**src/rtl/multi_pulse_capture.sv**
```systemverilog
// multi_pulse_capture
//   Measures the width of active-high pulses on several asynchronous sensor
//   inputs and streams one record per completed pulse over a simple
//   clock/data serial link, MSB first.
//
//   Record layout (default build):  {channel, duration}
//   With MULTI_PULSE_TIMESTAMP_EN:   {channel, timestamp_at_rise, duration}
//
// Ports
//   clk          system clock, rising edge
//   rst          asynchronous active-low reset
//   sensors      CHANNELS asynchronous pulse inputs, active high
//   tx_clock     serial bit clock; its high phase marks tx_data valid
//   tx_data      serial data, MSB first, changes only while tx_clock is low
//   transmission high for the whole bit-shifting part of one frame
//   busy         FIFO non-empty or transmitter not idle
//   overflow     sticky: at least one record was lost
//   fifo_level   current record FIFO occupancy (0..DEPTH)
//   dbg_state    transmitter state (IDLE=0, LOAD=1, SHIFT=2, GAP=3)
//
// Valid/ready: the holding registers present one record per cycle to the
// FIFO (valid = a holding register occupied, ready = FIFO not full or being
// popped); a record offered while the FIFO is full and not popping is dropped
// and flags overflow. The transmitter pops whenever it is in LOAD.
module multi_pulse_capture #(
  parameter int CHANNELS  = 4,
  parameter int DUR_WIDTH = 16,
  parameter int DEPTH     = 8,
  parameter int CLK_DIV   = 4,
  parameter int TS_WIDTH  = 32
) (
  input  logic                     clk,
  input  logic                     rst,
  input  logic [CHANNELS-1:0]      sensors,
  output logic                     tx_clock,
  output logic                     tx_data,
  output logic                     transmission,
  output logic                     busy,
  output logic                     overflow,
  output logic [$clog2(DEPTH):0]   fifo_level,
  output logic [1:0]               dbg_state
);

  localparam int CH_BITS = (CHANNELS > 1) ? $clog2(CHANNELS) : 1;
`ifdef MULTI_PULSE_TIMESTAMP_EN
  localparam int PL_W = TS_WIDTH + DUR_WIDTH;
`else
  // TS_WIDTH only contributes when timestamps are compiled in.
  localparam int PL_W = DUR_WIDTH + 0 * TS_WIDTH;
`endif
  localparam int RECORD_WIDTH = CH_BITS + PL_W;
  localparam int AW    = $clog2(DEPTH);
  localparam int PTR_W = AW + 1;
  localparam int BIT_W = (RECORD_WIDTH > 1) ? $clog2(RECORD_WIDTH) : 1;
  localparam int DIV_W = $clog2(2 * CLK_DIV);

  typedef enum logic [1:0] {IDLE = 2'd0, LOAD = 2'd1, SHIFT = 2'd2, GAP = 2'd3} tx_state_e;

  // Capture side
  logic [CHANNELS-1:0]  s1_q, s1_d, s2_q, s2_d, s3_q, s3_d;
  logic [1:0]           warm_q, warm_d;
  logic [CHANNELS-1:0]  seen_low_q, seen_low_d, armed_q, armed_d;
  logic [CHANNELS-1:0]  hold_vld_q, hold_vld_d;
  logic [DUR_WIDTH-1:0] dur_q [CHANNELS];
  logic [DUR_WIDTH-1:0] dur_d [CHANNELS];
  logic [PL_W-1:0]      hold_pl_q [CHANNELS];
  logic [PL_W-1:0]      hold_pl_d [CHANNELS];
  logic [CHANNELS-1:0]  rise, fall;
`ifdef MULTI_PULSE_TIMESTAMP_EN
  logic [TS_WIDTH-1:0]  ts_q, ts_d;
  logic [TS_WIDTH-1:0]  ts_start_q [CHANNELS];
  logic [TS_WIDTH-1:0]  ts_start_d [CHANNELS];
`endif

  // FIFO
  logic [RECORD_WIDTH-1:0] mem_q [DEPTH];
  logic [PTR_W-1:0]        wr_ptr_q, wr_ptr_d, rd_ptr_q, rd_ptr_d;
  logic [PTR_W-1:0]        level;
  logic                    push, do_write, pop, full;
  logic [RECORD_WIDTH-1:0] push_rec;
  logic                    overflow_q, overflow_d;

  // Transmitter
  tx_state_e               state_q, state_d;
  logic [RECORD_WIDTH-1:0] shift_q, shift_d;
  logic [BIT_W-1:0]        bit_q, bit_d;
  logic [DIV_W-1:0]        div_q, div_d;
  logic                    tx_clock_q, tx_clock_d, tx_data_q, tx_data_d, trans_q, trans_d;

  // A rise only counts once the channel has been seen low after reset, so a
  // sensor already high at reset release never arms a measurement.
  assign rise = s2_q & ~s3_q & seen_low_q;
  assign fall = ~s2_q & s3_q & armed_q;

  assign level = wr_ptr_q - rd_ptr_q;
  assign full  = (level == PTR_W'(DEPTH));
  assign pop   = (state_q == LOAD);

  always_comb begin
    s1_d       = sensors;
    s2_d       = s1_q;
    s3_d       = s2_q;
    warm_d     = (warm_q == 2'd2) ? warm_q : warm_q + 2'd1;
    seen_low_d = seen_low_q;
    armed_d    = armed_q;
    hold_vld_d = hold_vld_q;
    dur_d      = dur_q;
    hold_pl_d  = hold_pl_q;
    overflow_d = overflow_q;
    push       = 1'b0;
    push_rec   = '0;
    do_write   = 1'b0;
    wr_ptr_d   = wr_ptr_q;
    rd_ptr_d   = rd_ptr_q;
`ifdef MULTI_PULSE_TIMESTAMP_EN
    ts_d       = ts_q + TS_WIDTH'(1);
    ts_start_d = ts_start_q;
`endif

    // Fixed priority: lowest occupied holding register goes to the FIFO.
    for (int c = 0; c < CHANNELS; c++) begin
      if (!push && hold_vld_q[c]) begin
        push          = 1'b1;
        push_rec      = {CH_BITS'(c), hold_pl_q[c]};
        hold_vld_d[c] = 1'b0;
      end
    end

    for (int c = 0; c < CHANNELS; c++) begin
      // warm_q==2 means the synchronizer now carries real input samples.
      if (warm_q == 2'd2 && !s2_q[c]) seen_low_d[c] = 1'b1;
      if (rise[c]) begin
        armed_d[c] = 1'b1;
        dur_d[c]   = DUR_WIDTH'(1);
`ifdef MULTI_PULSE_TIMESTAMP_EN
        ts_start_d[c] = ts_q;
`endif
      end else if (s2_q[c] && dur_q[c] != '1) begin
        dur_d[c] = dur_q[c] + DUR_WIDTH'(1);
      end
      if (fall[c]) begin
        armed_d[c] = 1'b0;
        // Checked after the push above: a record leaving this cycle frees
        // the slot, so only a genuinely stale record is overwritten.
        if (hold_vld_d[c]) overflow_d = 1'b1;
        hold_vld_d[c] = 1'b1;
`ifdef MULTI_PULSE_TIMESTAMP_EN
        hold_pl_d[c] = {ts_start_q[c], dur_q[c]};
`else
        hold_pl_d[c] = dur_q[c];
`endif
      end
    end

    // When full, a simultaneous pop frees the slot being written.
    if (push) begin
      if (!full || pop) do_write = 1'b1;
      else              overflow_d = 1'b1;
    end
    if (do_write) wr_ptr_d = wr_ptr_q + PTR_W'(1);
    if (pop)      rd_ptr_d = rd_ptr_q + PTR_W'(1);
  end

  always_comb begin
    state_d = state_q;
    shift_d = shift_q;
    bit_d   = bit_q;
    div_d   = div_q;
    case (state_q)
      IDLE: if (level != '0) state_d = LOAD;
      LOAD: begin
        shift_d = mem_q[rd_ptr_q[AW-1:0]];
        bit_d   = '0;
        div_d   = '0;
        state_d = SHIFT;
      end
      SHIFT: begin
        if (div_q == DIV_W'(2 * CLK_DIV - 1)) begin
          div_d   = '0;
          shift_d = shift_q << 1;
          if (bit_q == BIT_W'(RECORD_WIDTH - 1)) begin
            bit_d   = '0;
            state_d = GAP;
          end else begin
            bit_d = bit_q + BIT_W'(1);
          end
        end else begin
          div_d = div_q + DIV_W'(1);
        end
      end
      GAP: begin
        if (div_q == DIV_W'(2 * CLK_DIV - 1)) begin
          div_d   = '0;
          state_d = IDLE;
        end else begin
          div_d = div_q + DIV_W'(1);
        end
      end
      default: state_d = IDLE;
    endcase
    // Outputs are registered from the next state so they are glitch free;
    // first half of each bit period is the low phase of tx_clock.
    trans_d    = (state_d == SHIFT);
    tx_clock_d = (state_d == SHIFT) && (div_d >= DIV_W'(CLK_DIV));
    tx_data_d  = (state_d == SHIFT) ? shift_d[RECORD_WIDTH-1] : 1'b0;
  end

  always_ff @(posedge clk or negedge rst) begin
    if (!rst) begin
      s1_q       <= '0;
      s2_q       <= '0;
      s3_q       <= '0;
      warm_q     <= '0;
      seen_low_q <= '0;
      armed_q    <= '0;
      hold_vld_q <= '0;
      for (int c = 0; c < CHANNELS; c++) begin
        dur_q[c]     <= '0;
        hold_pl_q[c] <= '0;
`ifdef MULTI_PULSE_TIMESTAMP_EN
        ts_start_q[c] <= '0;
`endif
      end
`ifdef MULTI_PULSE_TIMESTAMP_EN
      ts_q       <= '0;
`endif
      wr_ptr_q   <= '0;
      rd_ptr_q   <= '0;
      overflow_q <= 1'b0;
      state_q    <= IDLE;
      shift_q    <= '0;
      bit_q      <= '0;
      div_q      <= '0;
      tx_clock_q <= 1'b0;
      tx_data_q  <= 1'b0;
      trans_q    <= 1'b0;
    end else begin
      s1_q       <= s1_d;
      s2_q       <= s2_d;
      s3_q       <= s3_d;
      warm_q     <= warm_d;
      seen_low_q <= seen_low_d;
      armed_q    <= armed_d;
      hold_vld_q <= hold_vld_d;
      dur_q      <= dur_d;
      hold_pl_q  <= hold_pl_d;
`ifdef MULTI_PULSE_TIMESTAMP_EN
      ts_q       <= ts_d;
      ts_start_q <= ts_start_d;
`endif
      wr_ptr_q   <= wr_ptr_d;
      rd_ptr_q   <= rd_ptr_d;
      overflow_q <= overflow_d;
      state_q    <= state_d;
      shift_q    <= shift_d;
      bit_q      <= bit_d;
      div_q      <= div_d;
      tx_clock_q <= tx_clock_d;
      tx_data_q  <= tx_data_d;
      trans_q    <= trans_d;
    end
  end

  // Storage needs no reset; occupancy is tracked by the pointers alone.
  always_ff @(posedge clk) begin
    if (do_write) mem_q[wr_ptr_q[AW-1:0]] <= push_rec;
  end

  assign tx_clock     = tx_clock_q;
  assign tx_data      = tx_data_q;
  assign transmission = trans_q;
  assign busy         = (level != '0) || (state_q != IDLE);
  assign overflow     = overflow_q;
  assign fifo_level   = level;
  assign dbg_state    = state_q;

endmodule

```
**config.mk**
```make
export PLATFORM = asap7
export DESIGN_NAME = multi_pulse_capture
export DESIGN_NICKNAME = d
export VERILOG_FILES = /design/src/rtl/multi_pulse_capture.sv
export SDC_FILE = /design/constraint.sdc
export NUM_CORES = 1
export LEC_CHECK = 0
export CORE_MARGIN = 0.5
export CORE_UTILIZATION = 46
export CORNER = TC
export CTS_CLUSTER_SIZE = 12
export DETAILED_ROUTE_END_ITERATION = 7
export DONT_BUFFER_PORTS = 1
export HOLD_SLACK_MARGIN = 10.0
export PLACE_DENSITY = 0.75
export SLEW_MARGIN = 20
export SYNTH_ARGS = -nofsm -noshare
export SYNTH_HDL_FRONTEND = slang
export SYNTH_SLANG_ARGS = --single-unit
export TNS_END_PERCENT = 50
```
**constraint.sdc**
```tcl
# times in ps, capacitances in fF
create_clock -name clk -period 1143 [get_ports clk]
set_input_delay 171.45 -clock clk [delete_from_list [all_inputs] [get_ports clk]]
set_output_delay 171.45 -clock clk [all_outputs]
set_load 2 [all_outputs]
```
**Yosys cells after proc, flatten, opt, wreduce, memory -nomap -nowiden**

Memories as Yosys holds them, arrays and structs flattened.
Cells that the tools add are included.

- Mux-type cells: 56
- Add/subtract/negate cells: 10
- Shifts and indexed selects: 0
- Order comparisons: 1
- Reduce and logical (&&, ||, !) cells: 36
- Divide/modulo/power cells: 0
- Equal/unequal tests: 13
- Bitwise logic cells: 6
- $mul: 0

Operators by type and width:

| cell | number |
|---|---|
| 2-to-1 mux 16 bit | 9 |
| adder 16 x 1 -> 16 bit (second input constant) | 4 |
| inequality test 16 bit (second input constant) | 4 |
| 2-to-1 mux 18 bit | 3 |
| case mux 18 bit (2 select lines) | 1 |
| 2-to-1 mux 1 bit | 32 |
| nonzero test 2 bit | 10 |
| 2-to-1 mux 17 bit | 1 |
| bitwise AND 4 bit | 4 |
| logical AND 1 bit | 12 |
| 2-to-1 mux 5 bit | 2 |
| case mux 5 bit (2 select lines) | 1 |
| adder 4 x 1 -> 4 bit (second input constant) | 2 |
| equality test 2 bit (second input constant) | 4 |
| logical NOT 1 bit | 8 |
| 2-to-1 mux 2 bit | 4 |
| inverter 4 bit | 2 |
| case mux 2 bit (4 select lines) | 1 |
| case mux 3 bit (2 select lines) | 1 |
| adder 5 x 1 -> 5 bit (second input constant) | 1 |
| equality test 5 bit (second input constant) | 1 |
| equality test 4 bit (second input constant) | 1 |
| nonzero test 4 bit | 1 |
| subtractor 4 bit | 1 |
| 11 further kinds | 12 |

- Output and inout port bits: 11
- Logic and storage cells: 155
- Bits of input ports: 6
- Register bits: 194
- Latch bits: 0
- Bits in read-only memories: 0
- Bits in writable memories: 144
- Memories: 1

Memory list:

| name | depth | width | rd ports | clocked after Yosys merged registers in | wr ports | line | text |
|---|---|---|---|---|---|---|---|
| mem_q | 8 | 18 | 1 | 0 | 1 | 76 | `logic [RECORD_WIDTH-1:0] mem_q [DEPTH];` |

**Longest topological paths before layout**

- Word-level depth: 14
- Mapped depth: 15
- Mapped depth without buffers: 9

**Worst setup path after synthesis**

OpenSTA, ideal clock, no wires.

- Kind: reg2out
- Start: register rd_ptr_q[0]
- End: output port busy
- Arrival: 305.6 ps
- Buffers on the path: 3
- Setup slack: 665.9 ps
- Required time: 971.6 ps
- Stages on the path, launching flop included: 10
- Path through: DFFASRHQNx1 > BUFx6f > INVx1 > BUFx2 > BUFx2 > NAND2x1 > FAx1 > XNOR2x1 > XNOR2x1 > OR5x1

- Word-level cells in the longest chain between the ends: 3

Ends and longest elaborated chain:

| item | line | text |
|---|---|---|
| start: declaration | 77 | `logic [PTR_W-1:0] wr_ptr_q, wr_ptr_d, rd_ptr_q, rd_ptr_d;` |
| start signal: assignment | 252 | `rd_ptr_q <= rd_ptr_d;` |
| subtractor 4 bit | 95 | `assign level = wr_ptr_q - rd_ptr_q;` |
| named net fifo_level[2] | 40 | `output logic [$clog2(DEPTH):0] fifo_level,` |
| nonzero test 4 bit | 272 | `assign busy = (level != '0) \|\| (state_q != IDLE);` |
| logical OR 1 bit | 272 |  |
| end: declaration | 38 | `output logic busy,` |

The timed path passes the listed nets, and every way through them passes these cells.

**Worst setup path after layout**

- Start: register rd_ptr_q[1]
- End: output port busy

The elaborated chain is that of the path after synthesis.

==> results.toml <==
[yosys]
ys_ff_latch = 338
synth_area_sq_um = 247
synthSimpleGateAreaFrac = 0.195
postSynthAreaPerCell_sq_um = 0.148
synth.distinct_cells = 43
ys_seq_area_frac = 0.469
synthTopCellsByCount = "DFFASRHQNx1 (194), AOI21x1 (174), DFFHQNx1 (144)"
synth_area_leaders = "DFFASRHQNx1 (30%), DFFHQNx1 (17%), AOI21x1 (8.2%)"
synth_compound_area_frac = 0.243
syn_inst = 1669
yosysMostFrequentCell = "DFFASRHQNx1"
synth_comb_area_leader = "compound AO/OA/AOI/OAI gates"
synth_top_cell_by_area = "DFFASRHQNx1"
synth_xor_area_frac = 0.0242
yosys_warnings = 1
yosysTopAreaCellShare = 0.298
synth-main-ff-cell = "DFFASRHQNx1"
synth-adder-area-share = 0.000828
async_flop_share = 0.574

[clock_network]
ctsHtreeMaxLevel = 2
cts_buffer_depth = 3
path_clk_slew_ps = 12
cts.sinks = 338
hold_buffers = 0
tritoncts = "done"
post_cts_resize_count = 0
cts-root-buf = "BUFx8"
cts_setup_buffers = 0
numCtsBuffers = 34
clk_latency_ps = 94

[placement]
dp_hpwl_mm = 3.15
place_area_sq_um = 250
place_congestion = 0.562
portBuffers = 0

[drt]
wl_per_cell_um = 2.38
ant_nets = 0
vias = 15600
drtPass1Iterations = 4
drcViolationCount = 0
wirelength_mm = 4.69
via_per_inst = 7.93
drt_iter0_drc = 436

[setup_path]
endpoint_kind = "output port"
required_ps = 972
critPathKind = "register to output port"
arrival_ps = 559
cp_max_fo = 111
crit_path_start_kind = "register"

[die]
io_pins = 17
coreArea_sq_um = 529
die_h_um = 24.1
die_w_um = 24.1
initial_utilization = 0.466
dieArea_sq_um = 583
row_count = 85

[timing]
min_period_over_period = 0.639
drv_slew = 14
hold_viol_final = 0
skew_ps = 11.1
rsz0062_at_grt = "false"
fin_setup_tns_ps = 0
fmax_mhz = 1370
final.min_clock_period_ps = 731
maxSlewHeadroom = -0.0165
setup_viol = 0
tightestPinTransition_ps = 325

[global_route]
grt_pass1_vias = 13900
grt.overflow.total = 0
grt_use_total = 0.0973
grt_max_degree = 195
grt_pass1_wl_mm = 7.39

[hold_path]
hold_class = "register to register"

[job]
cap_violations = 0

[run_status]
violations = "max-slew violations"
status = "complete, but fails checks"

[finish]
antenna_cells = 0
nets = 1783
final_area_sq_um = 263
syn2layout_area_growth_pct = 6.83
drive_gt1_frac = 0.237
fillers = 2418

[pwr]
cellPowerDensity_mw_per_mm2 = 5800
static-leakage-power_nw = 191
total_power_mw = 1.53
ir_drop_uv = 2770
-- where the power goes --
group / internal (mW) / leakage [nW] / switching (mW)
clock network: 0.213 / 18.6 / 0.143
logic: 0.254 / 107 / 0.313
registers: 0.509 / 65.1 / 0.0969
total: 0.976 / 191 / 0.552
-- layout by cell type (no fill, tap or decap), types with 5 or more instances in the layout --
cell / count
BUFx16f: 30
BUFx8: 5
DFFHQNx1: 144
OA21x2: 114
OA31x2: 18
INVx1: 127
AND4x1: 70
AOI21x1: 174
OR2x2: 23
AOI22x1: 17
TIEHIx1: 194
OR5x1: 11
XOR2x2: 24
OA211x2: 72
XNOR2x2: 10
NOR3x1: 5
AND2x2: 81
BUFx3: 10
OAI22x1: 12
DFFASRHQNx1: 194
NAND2x1: 137
OR4x1: 24
NOR2x1: 46
BUFx2: 19
AND3x1: 49
OR3x1: 57
OAI21x1: 46
AO21x1: 49
-- flip-flops by register name (all words and copies together), names as in the netlist, 5 cells and up --
name and cells:
mem_q 144, dur_q 64, hold_pl_q 64, shift_q 18, bit_q 5
-- through the flow --
| step | std cells | worst slack (ps) | hold WS [ps] | util |
|---|---|---|---|---|
| 3_3_place_gp | 1907 | 453 | 46.9 | 0.472 |
| 5_1_grt | 1967 | 401 | 47.4 | 0.498 |
| 6_report | 1967 | 412 | 46.2 | 0.498 |
| 3_5_place_dp | 1909 | 455 | 47.2 | 0.473 |
| 2_1_floorplan | 1862 | 666 | 46.6 | - |
| 4_1_cts | 1966 | 426 | 46.9 | 0.497 |
-- cell type report --
cell class                 count  area (sq um)  share of cell area
sequential                   338           116               0.439
multi-input combinational   1064           114               0.433
clock buffer                  54          11.9              0.0451
tie                          194          8.49              0.0322
inverter                     129          5.69              0.0216
tap                          170          4.96              0.0188
timing repair buffer          15          1.90             0.00720
clock inverter                 3         0.904             0.00343
-- worst paths after layout --
path / start / to / slack (ps) / depth (start not counted)
worst max-delay path: rd_ptr_q[1] / busy / 412 / 5
worst min-delay path: s1_q[2] / s2_q[2] / 46 / 1
min in group asynchronous: rst / div_q[1] / 57 / 0
worst min register to register: s1_q[2] / s2_q[2] / 46 / 1
max in group asynchronous: rst / s1_q[0] / 943 / 1
worst max register to register: rd_ptr_q[1] / mem_q[1][6] / 416 / 9
-- worst max-delay path, cell delays in order, from the launching register on --
cell and delay (ps):
DFFASRHQNx1 151, BUFx6f 91, FAx1 57, XNOR2x1 37, XNOR2x1 34, OR5x1 66
-- kinds of logic (layout without fill, tap and decap cells) --
group / after synthesis / count (layout)
flops: 338 / 338
fa+ha+maj: 1 / 1
simple gates: 513 / 513
compound gates: 513 / 513
xor+xnor: 37 / 37
other cells: 1 / 194
buf+inv: 266 / 201
-- per-layer routing --
layer  share of wire  up-vias  routed length, um  global-route usage
M1                 -     5771                  -                   -
M2              0.37     8923               1740               0.233
M3              0.52      830               2450               0.203
M4             0.084       83                394              0.0190
M5             0.022        0                102              0.0201
M6                 0        0                  0                   0
M7                 0        -                  0                   0
Note: power is estimated with default switching activity, not from simulation.
